[config.mk]
export PLATFORM = ihp-sg13g2
export DESIGN_NAME = qam_cfg_ctrl_flat
export DESIGN_NICKNAME = d
export VERILOG_FILES = /design/src/rtl/qam_cfg_ctrl_if.sv /design/src/rtl/qam_cfg_ctrl.sv /design/src/flat_wrapper.sv
export SDC_FILE = /design/constraint.sdc
export NUM_CORES = 1
export LEC_CHECK = 0
export ABC_AREA = 1
export BUFFER_PORTS_ARGS = -buffer_cell sg13g2_buf_2
export CAP_MARGIN = 40
export CORE_MARGIN = 22
export CORE_UTILIZATION = 45
export CTS_CLUSTER_SIZE = 7
export DETAILED_ROUTE_END_ITERATION = 8
export PLACE_DENSITY = 0.68
export SLEW_MARGIN = 20
export SYNTH_ARGS = -nofsm -noshare
export SYNTH_HDL_FRONTEND = slang
export SYNTH_SLANG_ARGS = --single-unit
[constraint.sdc]
create_clock -name clk -period 2.03 [get_ports clk]
set_clock_uncertainty 0.15 [all_clocks]
set_input_delay 0.1015 -clock clk [delete_from_list [all_inputs] [get_ports clk]]
set_output_delay 0.1015 -clock clk [all_outputs]
set_load 0.02 [all_outputs]
[src/rtl/qam_cfg_ctrl_if.sv]
// Host-side configuration handshake bundle for qam_cfg_ctrl.
// master: host (drives request and settings); slave: controller (drives status).
interface qam_cfg_ctrl_if;
   logic        cfg_req;
   logic        cfg_mod_type;
   logic [1:0]  cfg_baud_rate;
   logic        cfg_filter_enable;
   logic [15:0] cfg_carrier_freq;
   logic        cfg_ack;
   logic        cfg_done;
   logic        cfg_busy;
   logic        cfg_timeout;

   modport master (
      output cfg_req, cfg_mod_type, cfg_baud_rate,
             cfg_filter_enable, cfg_carrier_freq,
      input  cfg_ack, cfg_done, cfg_busy, cfg_timeout
   );

   modport slave (
      input  cfg_req, cfg_mod_type, cfg_baud_rate,
             cfg_filter_enable, cfg_carrier_freq,
      output cfg_ack, cfg_done, cfg_busy, cfg_timeout
   );
endinterface

[src/rtl/qam_cfg_ctrl.sv]
// QAM modulator runtime config sequencer: applies host settings at a symbol
// boundary with optional datapath flush and baud-scaled settling window.
// Ports: clk, rst (sync, active-high), sym_tick, host (cfg handshake slave),
// applied config (mod_type, baud_rate, filter_enable, carrier_freq_set),
// dp_rst_n (datapath reset, active-low), out_valid.
module qam_cfg_ctrl #(
   parameter int FLUSH_CYCLES  = 16,
   parameter int SETTLE_BASE   = 4608,
   parameter int BOUND_TIMEOUT = 8192
) (
   input  logic          clk,
   input  logic          rst,
   input  logic          sym_tick,
   qam_cfg_ctrl_if.slave host,
   output logic          mod_type,
   output logic [1:0]    baud_rate,
   output logic          filter_enable,
   output logic [15:0]   carrier_freq_set,
   output logic          dp_rst_n,
   output logic          out_valid
);

   typedef enum logic [2:0] {
      INIT, RUN, WAIT_BND, FLUSH, APPLY, SETTLE
   } state_t;

   localparam logic [15:0] FLUSH_LAST = 16'(FLUSH_CYCLES - 1);
   localparam logic [15:0] BOUND_LAST = 16'(BOUND_TIMEOUT - 1);

   state_t      state_q, state_d;
   logic [15:0] cnt_q;
   logic        sh_mod;
   logic [1:0]  sh_baud;
   logic        sh_filt;
   logic [15:0] sh_freq;
   logic        flushed_q;
   logic        ack_q, done_q, timeout_q;
   logic [15:0] settle_last;
   logic        flush_diff, freq_diff;
   logic        tmo_hit, bnd_hit;

   // Settle length uses the applied baud rate, 8 symbols at any rate.
   assign settle_last = (16'(SETTLE_BASE) << (2'd3 - baud_rate)) - 16'd1;

   assign flush_diff = (sh_mod != mod_type) || (sh_baud != baud_rate)
                    || (sh_filt != filter_enable);
   assign freq_diff  = sh_freq != carrier_freq_set;
   assign tmo_hit    = cnt_q == BOUND_LAST;
   assign bnd_hit    = sym_tick || tmo_hit;

   always_comb begin
      state_d = state_q;
      unique case (state_q)
         INIT:     if (cnt_q == FLUSH_LAST) state_d = SETTLE;
         RUN:      if (host.cfg_req) state_d = WAIT_BND;
         WAIT_BND: if (bnd_hit) begin
            if (flush_diff)     state_d = FLUSH;
            else if (freq_diff) state_d = APPLY;
            else                state_d = RUN;
         end
         FLUSH:    if (cnt_q == FLUSH_LAST) state_d = APPLY;
         APPLY:    state_d = flushed_q ? SETTLE : RUN;
         SETTLE:   if (cnt_q == settle_last) state_d = RUN;
         default:  state_d = INIT;
      endcase
   end

   always_ff @(posedge clk) begin
      if (rst) begin
         state_q          <= INIT;
         cnt_q            <= '0;
         sh_mod           <= 1'b0;
         sh_baud          <= 2'b00;
         sh_filt          <= 1'b0;
         sh_freq          <= '0;
         flushed_q        <= 1'b0;
         ack_q            <= 1'b0;
         done_q           <= 1'b0;
         timeout_q        <= 1'b0;
         mod_type         <= 1'b0;
         baud_rate        <= 2'b00;
         filter_enable    <= 1'b0;
         carrier_freq_set <= '0;
         dp_rst_n         <= 1'b0;
      end else begin
         state_q  <= state_d;
         cnt_q    <= (state_d != state_q) ? '0 : cnt_q + 16'd1;
         ack_q    <= (state_q == RUN) && host.cfg_req;
         done_q   <= (state_d == RUN) && (state_q != RUN);
         dp_rst_n <= !((state_d == INIT) || (state_d == FLUSH));
         if ((state_q == RUN) && host.cfg_req) begin
            sh_mod  <= host.cfg_mod_type;
            sh_baud <= host.cfg_baud_rate;
            sh_filt <= host.cfg_filter_enable;
            sh_freq <= host.cfg_carrier_freq;
         end
         // A tick on the last wait cycle wins over the timeout.
         if ((state_q == WAIT_BND) && tmo_hit && !sym_tick)
            timeout_q <= 1'b1;
         if (state_d == FLUSH)
            flushed_q <= 1'b1;
         else if (state_d == WAIT_BND)
            flushed_q <= 1'b0;
         // Loaded on the edge into APPLY, together with dp_rst_n release.
         if (state_d == APPLY) begin
            mod_type         <= sh_mod;
            baud_rate        <= sh_baud;
            filter_enable    <= sh_filt;
            carrier_freq_set <= sh_freq;
         end
      end
   end

   assign out_valid = (state_q == RUN) || (state_q == WAIT_BND)
                   || ((state_q == APPLY) && !flushed_q);

   assign host.cfg_ack     = ack_q;
   assign host.cfg_done    = done_q;
   assign host.cfg_busy    = state_q != RUN;
   assign host.cfg_timeout = timeout_q;

endmodule

[src/flat_wrapper.sv]
// flat-port wrapper written by rule: the top's interface ports become plain ports
module qam_cfg_ctrl_flat 
#(
   parameter int FLUSH_CYCLES  = 16,
   parameter int SETTLE_BASE   = 4608,
   parameter int BOUND_TIMEOUT = 8192
)
  (clk, rst, sym_tick, mod_type, baud_rate, filter_enable, carrier_freq_set, dp_rst_n, out_valid, host_cfg_req, host_cfg_mod_type, host_cfg_baud_rate, host_cfg_filter_enable, host_cfg_carrier_freq, host_cfg_ack, host_cfg_done, host_cfg_busy, host_cfg_timeout);
  qam_cfg_ctrl_if host_i ();
  input  logic clk;
  input  logic rst;
  input  logic sym_tick;
  output logic mod_type;
  output logic [1:0] baud_rate;
  output logic filter_enable;
  output logic [15:0] carrier_freq_set;
  output logic dp_rst_n;
  output logic out_valid;
  input wire logic [$bits(host_i.cfg_req)-1:0] host_cfg_req;
  input wire logic [$bits(host_i.cfg_mod_type)-1:0] host_cfg_mod_type;
  input wire logic [$bits(host_i.cfg_baud_rate)-1:0] host_cfg_baud_rate;
  input wire logic [$bits(host_i.cfg_filter_enable)-1:0] host_cfg_filter_enable;
  input wire logic [$bits(host_i.cfg_carrier_freq)-1:0] host_cfg_carrier_freq;
  output wire logic [$bits(host_i.cfg_ack)-1:0] host_cfg_ack;
  output wire logic [$bits(host_i.cfg_done)-1:0] host_cfg_done;
  output wire logic [$bits(host_i.cfg_busy)-1:0] host_cfg_busy;
  output wire logic [$bits(host_i.cfg_timeout)-1:0] host_cfg_timeout;
  assign host_i.cfg_req = host_cfg_req;
  assign host_i.cfg_mod_type = host_cfg_mod_type;
  assign host_i.cfg_baud_rate = host_cfg_baud_rate;
  assign host_i.cfg_filter_enable = host_cfg_filter_enable;
  assign host_i.cfg_carrier_freq = host_cfg_carrier_freq;
  assign host_cfg_ack = host_i.cfg_ack;
  assign host_cfg_done = host_i.cfg_done;
  assign host_cfg_busy = host_i.cfg_busy;
  assign host_cfg_timeout = host_i.cfg_timeout;
  qam_cfg_ctrl #(.FLUSH_CYCLES(FLUSH_CYCLES), .SETTLE_BASE(SETTLE_BASE), .BOUND_TIMEOUT(BOUND_TIMEOUT)) u_core (.clk(clk), .rst(rst), .sym_tick(sym_tick), .host(host_i), .mod_type(mod_type), .baud_rate(baud_rate), .filter_enable(filter_enable), .carrier_freq_set(carrier_freq_set), .dp_rst_n(dp_rst_n), .out_valid(out_valid));
endmodule
==> impl_metrics.yaml, run 1 <==
critical_path:
  cp_slowest_cell: "dfrbpq_2"
  max_stage_delay_ns: 0.20
  cp_top_family: "simple AND/OR/NAND/NOR gates"
  cp_cell_sequence: "nand2_2 -> nor3_2 -> nand3_1 -> nor3_2 -> nand3_1 -> nor3_2 -> nand3_1 -> nand2_2 -> nand4_1 -> nand2_2 -> buf_4 -> o21ai_1 -> a21oi_1"
  end_kind: "register"
  start_kind: "register"
  criticalPathCategory: "register to register"
  cp.arrival_ns: 2.01
  crit_required_ns: 2.08
  crit_buf_inv: 1
  path_max_fanout: 6
synthesis:
  synth_top_flop_cell: "dfrbpq_1"
  syn-instance-count: 353
  ys_warn_count: 1
  synth_commonest_cells: "dfrbpq_1, inv_1, o21ai_1, nand2_1, a21oi_1"
  syn_area_um2: 5821
  yosysTopAreaCell: "dfrbpq_1"
  ys_ff_latch: 64
  yosysUniqueCellTypes: 26
  avgSynthCellArea_um2: 16.49
  synth.most_common_cell: "dfrbpq_1"
  synth_top_area_share_pct: 53.87
  yosysSeqAreaShare_pct: 53.87
  synth_area_leaders: "dfrbpq_1, o21ai_1, nand2_1, inv_1, a21oi_1"
sta:
  min_period_ns: 1.952
  post-route-period-util_pct: 96.16
  max_freq_mhz: 512.3
  hold_viol: 0
  hold_slack_ns: 0.1088
  setup_viol: 0
  maxSlewViolCount: 0
  slew-limit-headroom_pct: 87.04
  rsz0062_at_grt: "yes"
  worstMarginPinSlew_ns: 0.3249
  drv_fanout: 1
  setup_ws_ns: 0.07802
grt:
  grt_pass1_vias: 2822
  grt-ovfl-total: 0
  antenna_found_initial: 0
  grtUsageTotal_pct: 6.151
  grt_max_degree: 17
  grt_pass1_wl_mm: 16.83
route:
  drt-wirelength-per-cell_um: 20.36
  drtAntennaViolNets: 0
  vias_per_cell: 5.040
  drc: 0
  dr_total_vias: 2636
  detail_route.first_pass.iterations: 4
  first_iter_violations: 100
  drt_wl_total_mm: 10.65
run_status:
  status: "finished, violations left"
  violations: "max-fanout violations"
placed_design:
  gp_congestion: 0.5188
  pre_cts_ws_ns: 0.03826
  dpl.hpwl_mm: 8.289
  io_buffers: 49
floorplanning:
  fp.dieArea_um2: 24880
  rows: 29
  nWellTaps: 0
  fp.dieW_um: 157.7
  core_um2: 12420
  ios: 50
  start_util_pct: 46.87
  die_h_um: 157.7
worst_hold_path:
  holdCritPathClass: "input port to register"
cts:
  cts_made_buffers: 17
  cts.sinks: 64
  htreeDepth: 4
  cts_tree: "done"
  cts_root_buffer: "buf_4"
  clk_pin_slew_ns: 0.03
  clock_path_buffers: 2
  clk_latency_ns: 0.33
power_and_ir_drop:
  vdd_drop_max_mv: 6.819
  power-per-cell-area_nw_per_um2: 357.6
  p_leak_nw: 344.8
cells_and_area:
  drive_above_1_share_pct: 18.93
  nets: 549
  area_delta_synth_final_pct: 31.55
  antennaDiodeCount: 0
flow_run:
  drv_cap: 0
==> routing by layer <==
layer   track usage, %  wire (um)
Metal2           15.44       5980
Metal3           9.828       4523
Metal4               0        144
Metal5               0          0
==> kinds of logic after synthesis <==
logic type,count (synthesis),synth area share [%]
AND/OR/NAND/NOR,124,19.26
XOR/XNOR,31,7.731
other,1,0.1247
buffers and inverters,59,7.263
AO/OA/AOI/OAI,74,11.75
flip-flops,64,53.87
==> sequential cells by signal, indices dropped and copies added, names as in the netlist <==
name	flops
u_core.carrier_freq_set	16
u_core.cnt_q	16
u_core.sh_freq	16
u_core.state_q	3
u_core.baud_rate	2
u_core.sh_baud	2
u_core.dp_rst_n	1
u_core.filter_enable	1
u_core.flushed_q	1
u_core.host.cfg_ack	1
u_core.host.cfg_done	1
u_core.host.cfg_timeout	1
u_core.mod_type	1
u_core.sh_filt	1
u_core.sh_mod	1
==> cells in the final DEF, fill, tap and decap left out <==
cell / Yosys / routed
a21oi_1: 26 / 25
a21oi_2: 1 / 2
a221oi_1: 1 / 1
a22oi_1: 1 / 1
and2_1: 3 / 3
and3_1: 3 / 3
buf_1: 6 / 20
buf_2: 0 / 50
buf_4: 0 / 4
buf_8: 5 / 20
dfrbpq_1: 64 / 62
dfrbpq_2: 0 / 2
dlygate4sd3_1: 0 / 24
inv_1: 48 / 48
nand2_1: 43 / 42
nand2_2: 4 / 5
nand2b_1: 1 / 1
nand3_1: 12 / 12
nand4_1: 10 / 10
nor2_1: 15 / 15
nor2_2: 1 / 1
nor2b_1: 10 / 8
nor2b_2: 10 / 12
nor3_1: 6 / 6
nor3_2: 3 / 3
nor4_1: 3 / 3
o21ai_1: 45 / 45
tiehi: 1 / 64
xnor2_1: 16 / 16
xor2_1: 15 / 15
==> tightest hold or removal path, cell delays in order <==
cell and delay (ns):
buf_2 0.06, inv_1 0.07, a21oi_1 0.09, nand2_2 0.05, nand2_1 0.09, nand2_1 0.07, inv_1 0.03
==> metrics by stage <==
step	utilization, %	setup TNS, ns	cell area (um2)	power, W	instances
global route	61.66	-2.501	7657	0.002821	523
global placement	54.24	0	6735	0.001788	476
CTS	60.55	0	7519	0.002752	517
detailed placement	54.24	0	6735	0.001788	476
floorplan	-	0	6278	0.001766	416
finish	61.66	0	7657	0.002738	523
==> area by class of cell <==
class	instances	area, um2
Inverter	48	261.3
Multi-Input combinational cell	229	2272
Timing Repair Buffer	101	1129
Fill cell	656	4761
Sequential cell	64	3139
Tie cell	64	464.5
Clock buffer	17	391.9
==> what timing repair did <==
item / in CTS / in global routing
hold buffers: 24 / 0
setup buffers: 0 / 6
hold endpoints to repair: 33 / 0
gates resized for setup: 0 / 20
setup endpoints to repair: 0 / 36
==> report_power, final <==
group          internal [W]  switching, W
combinational     0.0000486     0.0000416
sequential          0.00171    0.00000252
clock              0.000592      0.000340
total               0.00235      0.000384
==> path summary, 6_finish.rpt <==
| path | start | slack, ns | cells after the start | endpoint |
|---|---|---|---|---|
| min | sym_tick | 0.11 | 7 | u_core.state_q[0] |
| min reg2reg | u_core.sh_freq[0] | 0.16 | 2 | u_core.carrier_freq_set[0] |
| max | u_core.cnt_q[0] | 0.08 | 13 | u_core.carrier_freq_set[2] |
| max reg2reg | u_core.cnt_q[0] | 0.08 | 13 | u_core.carrier_freq_set[2] |
Note: power is estimated with default switching activity, not from simulation.
==> run 2: changes to the inputs <==
--- a/config.mk
+++ b/config.mk
@@ -11,5 +11,4 @@
 export CORE_MARGIN = 22
 export CORE_UTILIZATION = 45
-export CTS_CLUSTER_SIZE = 7
 export DETAILED_ROUTE_END_ITERATION = 8
 export PLACE_DENSITY = 0.68
==> constraint.sdc (replaced) <==
create_clock -name clk -period 2.03 [get_ports clk]
set_clock_uncertainty 0.15 [all_clocks]
set_input_delay 0.203 -clock clk [delete_from_list [all_inputs] [get_ports clk]]
set_output_delay 0.203 -clock clk [all_outputs]
set_load 0.02 [all_outputs]
==> run 2 against run 1 <==
The flow still finishes with violations (max-fanout violations). Sequential share of layout area rose by 0.18 points. Setup slack improved by 0.0029 ns. Cell area fell by 0.43%. Die area did not move. Combinational power fell by 1%. Clock power barely moved. Register-to-register slack barely moved. Highest routed layer unchanged.
==> impl_metrics.yaml, run 2 (synthesis gave the netlist of run 1 again) <==
power_and_ir_drop:
  power-per-cell-area_nw_per_um2: 359.0
  p_total_w: 0.002737
  p_leak_nw: 346.8
  vdd_drop_max_mv: 6.840
placed_design:
  io_buffers: 49
  pre_cts_ws_ns: 0.03826
  gp_congestion: 0.5188
  placed_area_um2: 6735
  dpl.hpwl_mm: 8.289
sta:
  max_freq_mhz: 513.1
  setup_ws_ns: 0.08094
  slew-limit-headroom_pct: 87.09
  post-route-period-util_pct: 96.01
  rsz0062_at_grt: "yes"
  worstMarginPinSlew_ns: 0.3236
  setup_viol: 0
  drv_fanout: 1
  hold_viol: 0
  maxSlewViolCount: 0
  hold_slack_ns: 0.1086
  tns_ns: 0
  min_period_ns: 1.949
run_status:
  violations: "max-fanout violations"
  status: "finished, violations left"
floorplanning:
  core_um2: 12420
  nWellTaps: 0
  fp.dieArea_um2: 24880
  ios: 50
  die_h_um: 157.7
  rows: 29
  start_util_pct: 46.87
  fp.dieW_um: 157.7
critical_path:
  cp.arrival_ns: 2.00
  crit_required_ns: 2.09
  r2r_end: "u_core.carrier_freq_set[2]"
  reg2reg_from: "u_core.cnt_q[0]"
  start_kind: "register"
  crit_cells: 13
  crit_buf_inv: 1
  cp_slowest_cell: "dfrbpq_2"
  end_kind: "register"
  cp_cell_sequence: "nand2_2 -> nor3_2 -> nand3_1 -> nor3_2 -> nand3_1 -> nor3_2 -> nand3_1 -> nand2_2 -> nand4_1 -> nand2_2 -> buf_4 -> o21ai_1 -> a21oi_1"
  path_max_fanout: 6
  timing.reg2reg.worst_path_depth: 13
  max_stage_delay_ns: 0.20
  cp_top_family: "simple AND/OR/NAND/NOR gates"
  criticalPathCategory: "register to register"
  worst-r2r-setup-slack_ns: 0.08
cells_and_area:
  area_delta_synth_final_pct: 30.99
  mostFrequentLayoutCells: "tiehi, dfrbpq_1, buf_2"
  multi_input_area_um2: 2272
  seq_area_um2: 3139
  antennaDiodeCount: 0
  fin_area_um2: 7624
  drive_above_1_share_pct: 19.00
  num-fill-cells: 656
  mostFrequentLayoutCell: "tiehi"
  nets: 547
  biggestRegsByFlops: "u_core.carrier_freq_set (16), u_core.cnt_q (16), u_core.sh_freq (16)"
route:
  wl_metal4_um: 128
  dr_total_vias: 2610
  drt-wirelength-per-cell_um: 20.36
  detail_route.first_pass.iterations: 4
  first_iter_violations: 114
  dr_wl_metal3_mm: 4.494
  drtAntennaViolNets: 0
  drc: 0
  maxUsedRoutingLayer: "Metal4"
  drt_wl_total_mm: 10.61
  wl_metal2_mm: 5.985
  vias_per_cell: 5.010
grt:
  grt_pass1_vias: 2811
  grt_max_degree: 17
  grt_pass1_wl_mm: 16.77
  grtUsageTotal_pct: 6.135
  antenna_found_initial: 0
  grt-ovfl-total: 0
cts:
  clk_pin_slew_ns: 0.03
  cts_tree: "done"
  clock_path_buffers: 2
  cts_root_buffer: "buf_4"
  cts_made_buffers: 17
  clk_latency_ns: 0.33
  cts.sinks: 64
  htreeDepth: 4
worst_hold_path:
  hold_end: "u_core.sh_freq[14]"
  hp-start: "host_cfg_req"
  holdCritPathClass: "input port to register"
  whs_path_depth: 5
flow_run:
  drv_cap: 0
[run 2: area by class of cell]
| cell class | count | share of cell area [%] |
|---|---|---|
| sequential | 64 | 41.17 |
| multi-input combinational | 229 | 29.80 |
| timing repair buffer | 99 | 14.37 |
| tie | 64 | 6.092 |
| clock buffer | 17 | 5.140 |
| inverter | 48 | 3.427 |
[run 2: how the worst max path moves through the flow]
stage	slack [ns]	end	from
floorplan	0.04	u_core.carrier_freq_set[2]	u_core.cnt_q[0]
global placement	0.09	u_core.cnt_q[2]	u_core.cnt_q[0]
detailed placement	0.04	u_core.carrier_freq_set[12]	u_core.cnt_q[0]
CTS	0.02	u_core.carrier_freq_set[12]	u_core.cnt_q[0]
global route	-0.1	u_core.carrier_freq_set[0]	u_core.cnt_q[2]
finish	0.08	u_core.carrier_freq_set[2]	u_core.cnt_q[0]
[run 2: worst reg2reg max path, delay by kind of cell (launching register included)]
kind / cells / stage delay (ns)
AOI/OAI and AO/OA: 2 / 0.13
buffers and inverters: 1 / 0.15
DFF: 1 / 0.20
and+or+nand+nor: 10 / 1.19
[run 2: per-stage QoR]
step / cells / util (%)
2_1_floorplan: 416 / -
3_3_place_gp: 476 / 54.24
3_5_place_dp: 476 / 54.24
4_1_cts: 515 / 60.29
5_1_grt: 521 / 61.40
6_report: 521 / 61.40
[run 2: power breakdown]
part	internal, W	switching [W]
Combinational	0.0000475	0.0000413
Clock	0.000592	0.000340
Sequential	0.00171	0.00000258
Total	0.00235	0.000384
[run 2: what timing repair did]
action / 4_1_cts / 5_1_grt
endpoints found under the setup margin: 0 / 36
hold buffers: 22 / 0
hold endpoints to repair: 24 / 0
resized for setup: 0 / 20
setup buffers: 0 / 6
[run 2: routing by layer]
metal	global-route usage, %	vias to the layer above
Metal5	0	-
Metal1	-	1476
Metal4	0	0
Metal3	9.828	26
Metal2	15.37	1108
==> run 3: changes to the inputs <==
- ABC_AREA: 1 -> default
- CORE_MARGIN: 22 -> 20
==> run 3 against run 2 <==
The run still ends with max-fanout violations unresolved. Synthesized cell count is 3.1% lower. Combinational power is 13% lower. Register-to-register slack better by 0.14 ns. Cell area is 1.5% higher. Critical path type unchanged. Critical endpoint is now u_core.filter_enable.
==> impl_metrics.yaml, run 3 <==
run_status:
  status: "finished, violations left"
  violations: "max-fanout violations"
cts:
  cts.sinks: 64
  postCtsSetupRepairBufs: 0
  cts_root_buffer: "buf_4"
  cts_made_buffers: 17
  clk_latency_ns: 0.33
  clock_path_buffers: 2
  clk_pin_slew_ns: 0.03
  htreeDepth: 4
  cts_tree: "done"
power_and_ir_drop:
  clkPwrFrac_pct: 34.4
  p_sw_w: 0.0003866
  p_leak_nw: 343.2
  comb_power_share_pct: 2.8
  p_sw_share_pct: 14.15
  pwr-share-seq_pct: 62.8
  p_total_w: 0.002731
  power-per-cell-area_nw_per_um2: 352.9
  p_int_w: 0.002345
  vdd_drop_max_mv: 5.708
synthesis:
  synth_comb_area_leader: "simple AND/OR/NAND/NOR gates"
  synth_xor_area_share_pct: 8.513
  syn-instance-count: 342
  yosys.area_share.simple_pct: 22.99
  yosysSeqAreaShare_pct: 52.54
  synth.most_common_cell: "dfrbpq_1"
  ys_warn_count: 1
  synth_top_flop_cell: "dfrbpq_1"
  synth_top_area_share_pct: 52.54
  yosysTopAreaCell: "dfrbpq_1"
  synth_mux_area_share_pct: 6.081
  synth_commonest_cells: "dfrbpq_1, nand2_1, a21oi_1, xnor2_1, nor2_1"
  syn_area_um2: 5968
  synth-compound-area-share_pct: 6.840
  yosysUniqueCellTypes: 32
  avgSynthCellArea_um2: 17.45
  ys_ff_latch: 64
  synth_area_leaders: "dfrbpq_1, nand2_1, xnor2_1, mux2_1, a21oi_1"
route:
  drt_wl_total_mm: 11.24
  dr_total_vias: 2681
  drtAntennaViolNets: 0
  detail_route.first_pass.iterations: 4
  first_iter_violations: 126
  drc: 0
  vias_per_cell: 5.309
  drt-wirelength-per-cell_um: 22.26
critical_path:
  worst-r2r-setup-slack_ns: 0.22
  end_kind: "register"
  cp.arrival_ns: 1.88
  start_kind: "register"
  path_max_fanout: 7
  criticalPathCategory: "register to register"
  crit_required_ns: 2.10
floorplanning:
  fp.dieArea_um2: 24070
  core_um2: 12580
  ios: 50
  die_h_um: 155.2
  nWellTaps: 0
  rows: 29
  start_util_pct: 47.45
  fp.dieW_um: 155.2
worst_hold_path:
  holdCritPathClass: "input port to register"
cells_and_area:
  multi_input_area_um2: 2662
  seq_area_um2: 3135
  num-fill-cells: 668
  nets: 531
  drive_above_1_share_pct: 14.85
  antennaDiodeCount: 0
  area_delta_synth_final_pct: 29.71
  mostFrequentLayoutCells: "dfrbpq_1, tiehi, nand2_1"
  biggestRegsByFlops: "u_core.carrier_freq_set (16), u_core.cnt_q (16), u_core.sh_freq (16)"
sta:
  rsz0062_at_grt: "no"
  max_freq_mhz: 552.8
  slew-limit-headroom_pct: 89.17
  maxSlewViolCount: 0
  hold_viol: 0
  worstMarginPinSlew_ns: 0.2716
  post-route-period-util_pct: 89.11
  setup_viol: 0
  tns_ns: 0
  min_period_ns: 1.809
  drv_fanout: 1
grt:
  grt_max_degree: 17
  antenna_found_initial: 0
  grt_pass1_vias: 2802
  grtUsageTotal_pct: 6.750
  grt_pass1_wl_mm: 17.89
  grt-ovfl-total: 0
placed_design:
  io_buffers: 49
  dpl.hpwl_mm: 8.497
  gp_congestion: 0.4928
flow_run:
  drv_cap: 0
-- run 3: cell types whose count changed after synthesis, sizes merged, moves of 4 or more --
cell	delta
o21ai	-38
inv	-42
nor2	+10
mux2	+20
buf	+6
nand2	+6
xor2	-6
nor2b	-17
and2	+19
xnor2	+10
nor4	+4
-- run 3: kinds of logic after synthesis --
| group | after synthesis |
|---|---|
| AO/OA/AOI/OAI | 42 |
| XOR/XNOR | 35 |
| buffers and inverters | 23 |
| flip-flops | 64 |
| multiplexers | 20 |
| other | 1 |
| AND/OR/NAND/NOR | 157 |
-- run 3: worst max-delay path, stage by stage, from the launching register on --
cell	delay (ns)
dfrbpq_1	0.20
xnor2_1	0.13
nand4_1	0.18
nor4_2	0.24
nor4_2	0.09
a21oi_1	0.17
buf_1	0.24
mux2_1	0.21
and2_1	0.08
-- run 3: power by group through the flow --
stage	clock [W]	sequential, W	combinational, W
after floorplan	0	0.00173	0.0000280
after global placement	0	0.00173	0.0000498
after detailed placement	0	0.00173	0.0000502
after CTS	0.000961	0.00171	0.0000749
after global routing	0.00101	0.00171	0.0000851
final	0.000939	0.00172	0.0000769
-- run 3: layout make-up --
cell class / instances / area share (%)
Sequential cell: 64 / 40.51
Multi-Input combinational cell: 254 / 34.39
Timing Repair Buffer: 100 / 13.62
Tie cell: 64 / 6.001
Clock buffer: 17 / 5.063
Inverter: 6 / 0.4219
-- run 3: worst paths after layout --
path | depth (start not counted) | endpoint | start
min | 4 | u_core.cnt_q[10] | rst
min reg2reg | 2 | u_core.host.cfg_timeout | u_core.host.cfg_timeout
max | 8 | u_core.filter_enable | u_core.sh_freq[6]
max reg2reg | 8 | u_core.filter_enable | u_core.sh_freq[6]
-- run 3: routing by layer --
metal | wire length, um | GRT usage [%]
Metal2 | 5969 | 17.10
Metal3 | 5023 | 10.67
Metal4 | 250 | 0
Metal5 | 0 | 0
-- run 3: through the flow --
| step | hold slack, ns | instance area [um2] | utilization (%) | worst slack, ns | cells |
|---|---|---|---|---|---|
| after floorplan | 0.1248 | 6425 | - | 0.3451 | 405 |
| after global placement | 0.1412 | 6911 | 54.96 | 0.1490 | 462 |
| after CTS | 0.09488 | 7728 | 61.45 | 0.08333 | 505 |
| after global routing | 0.1036 | 7740 | 61.55 | 0.06991 | 505 |
| after detailed placement | 0.1415 | 6911 | 54.96 | 0.1057 | 462 |
| final | 0.1091 | 7740 | 61.55 | 0.2210 | 505 |
-- run 3: repair_timing --
action / CTS / global route
setup endpoints to repair: 0 / 12
hold buffers: 26 / 0
endpoints found under the hold margin: 21 / 0
resized for setup: 0 / 2
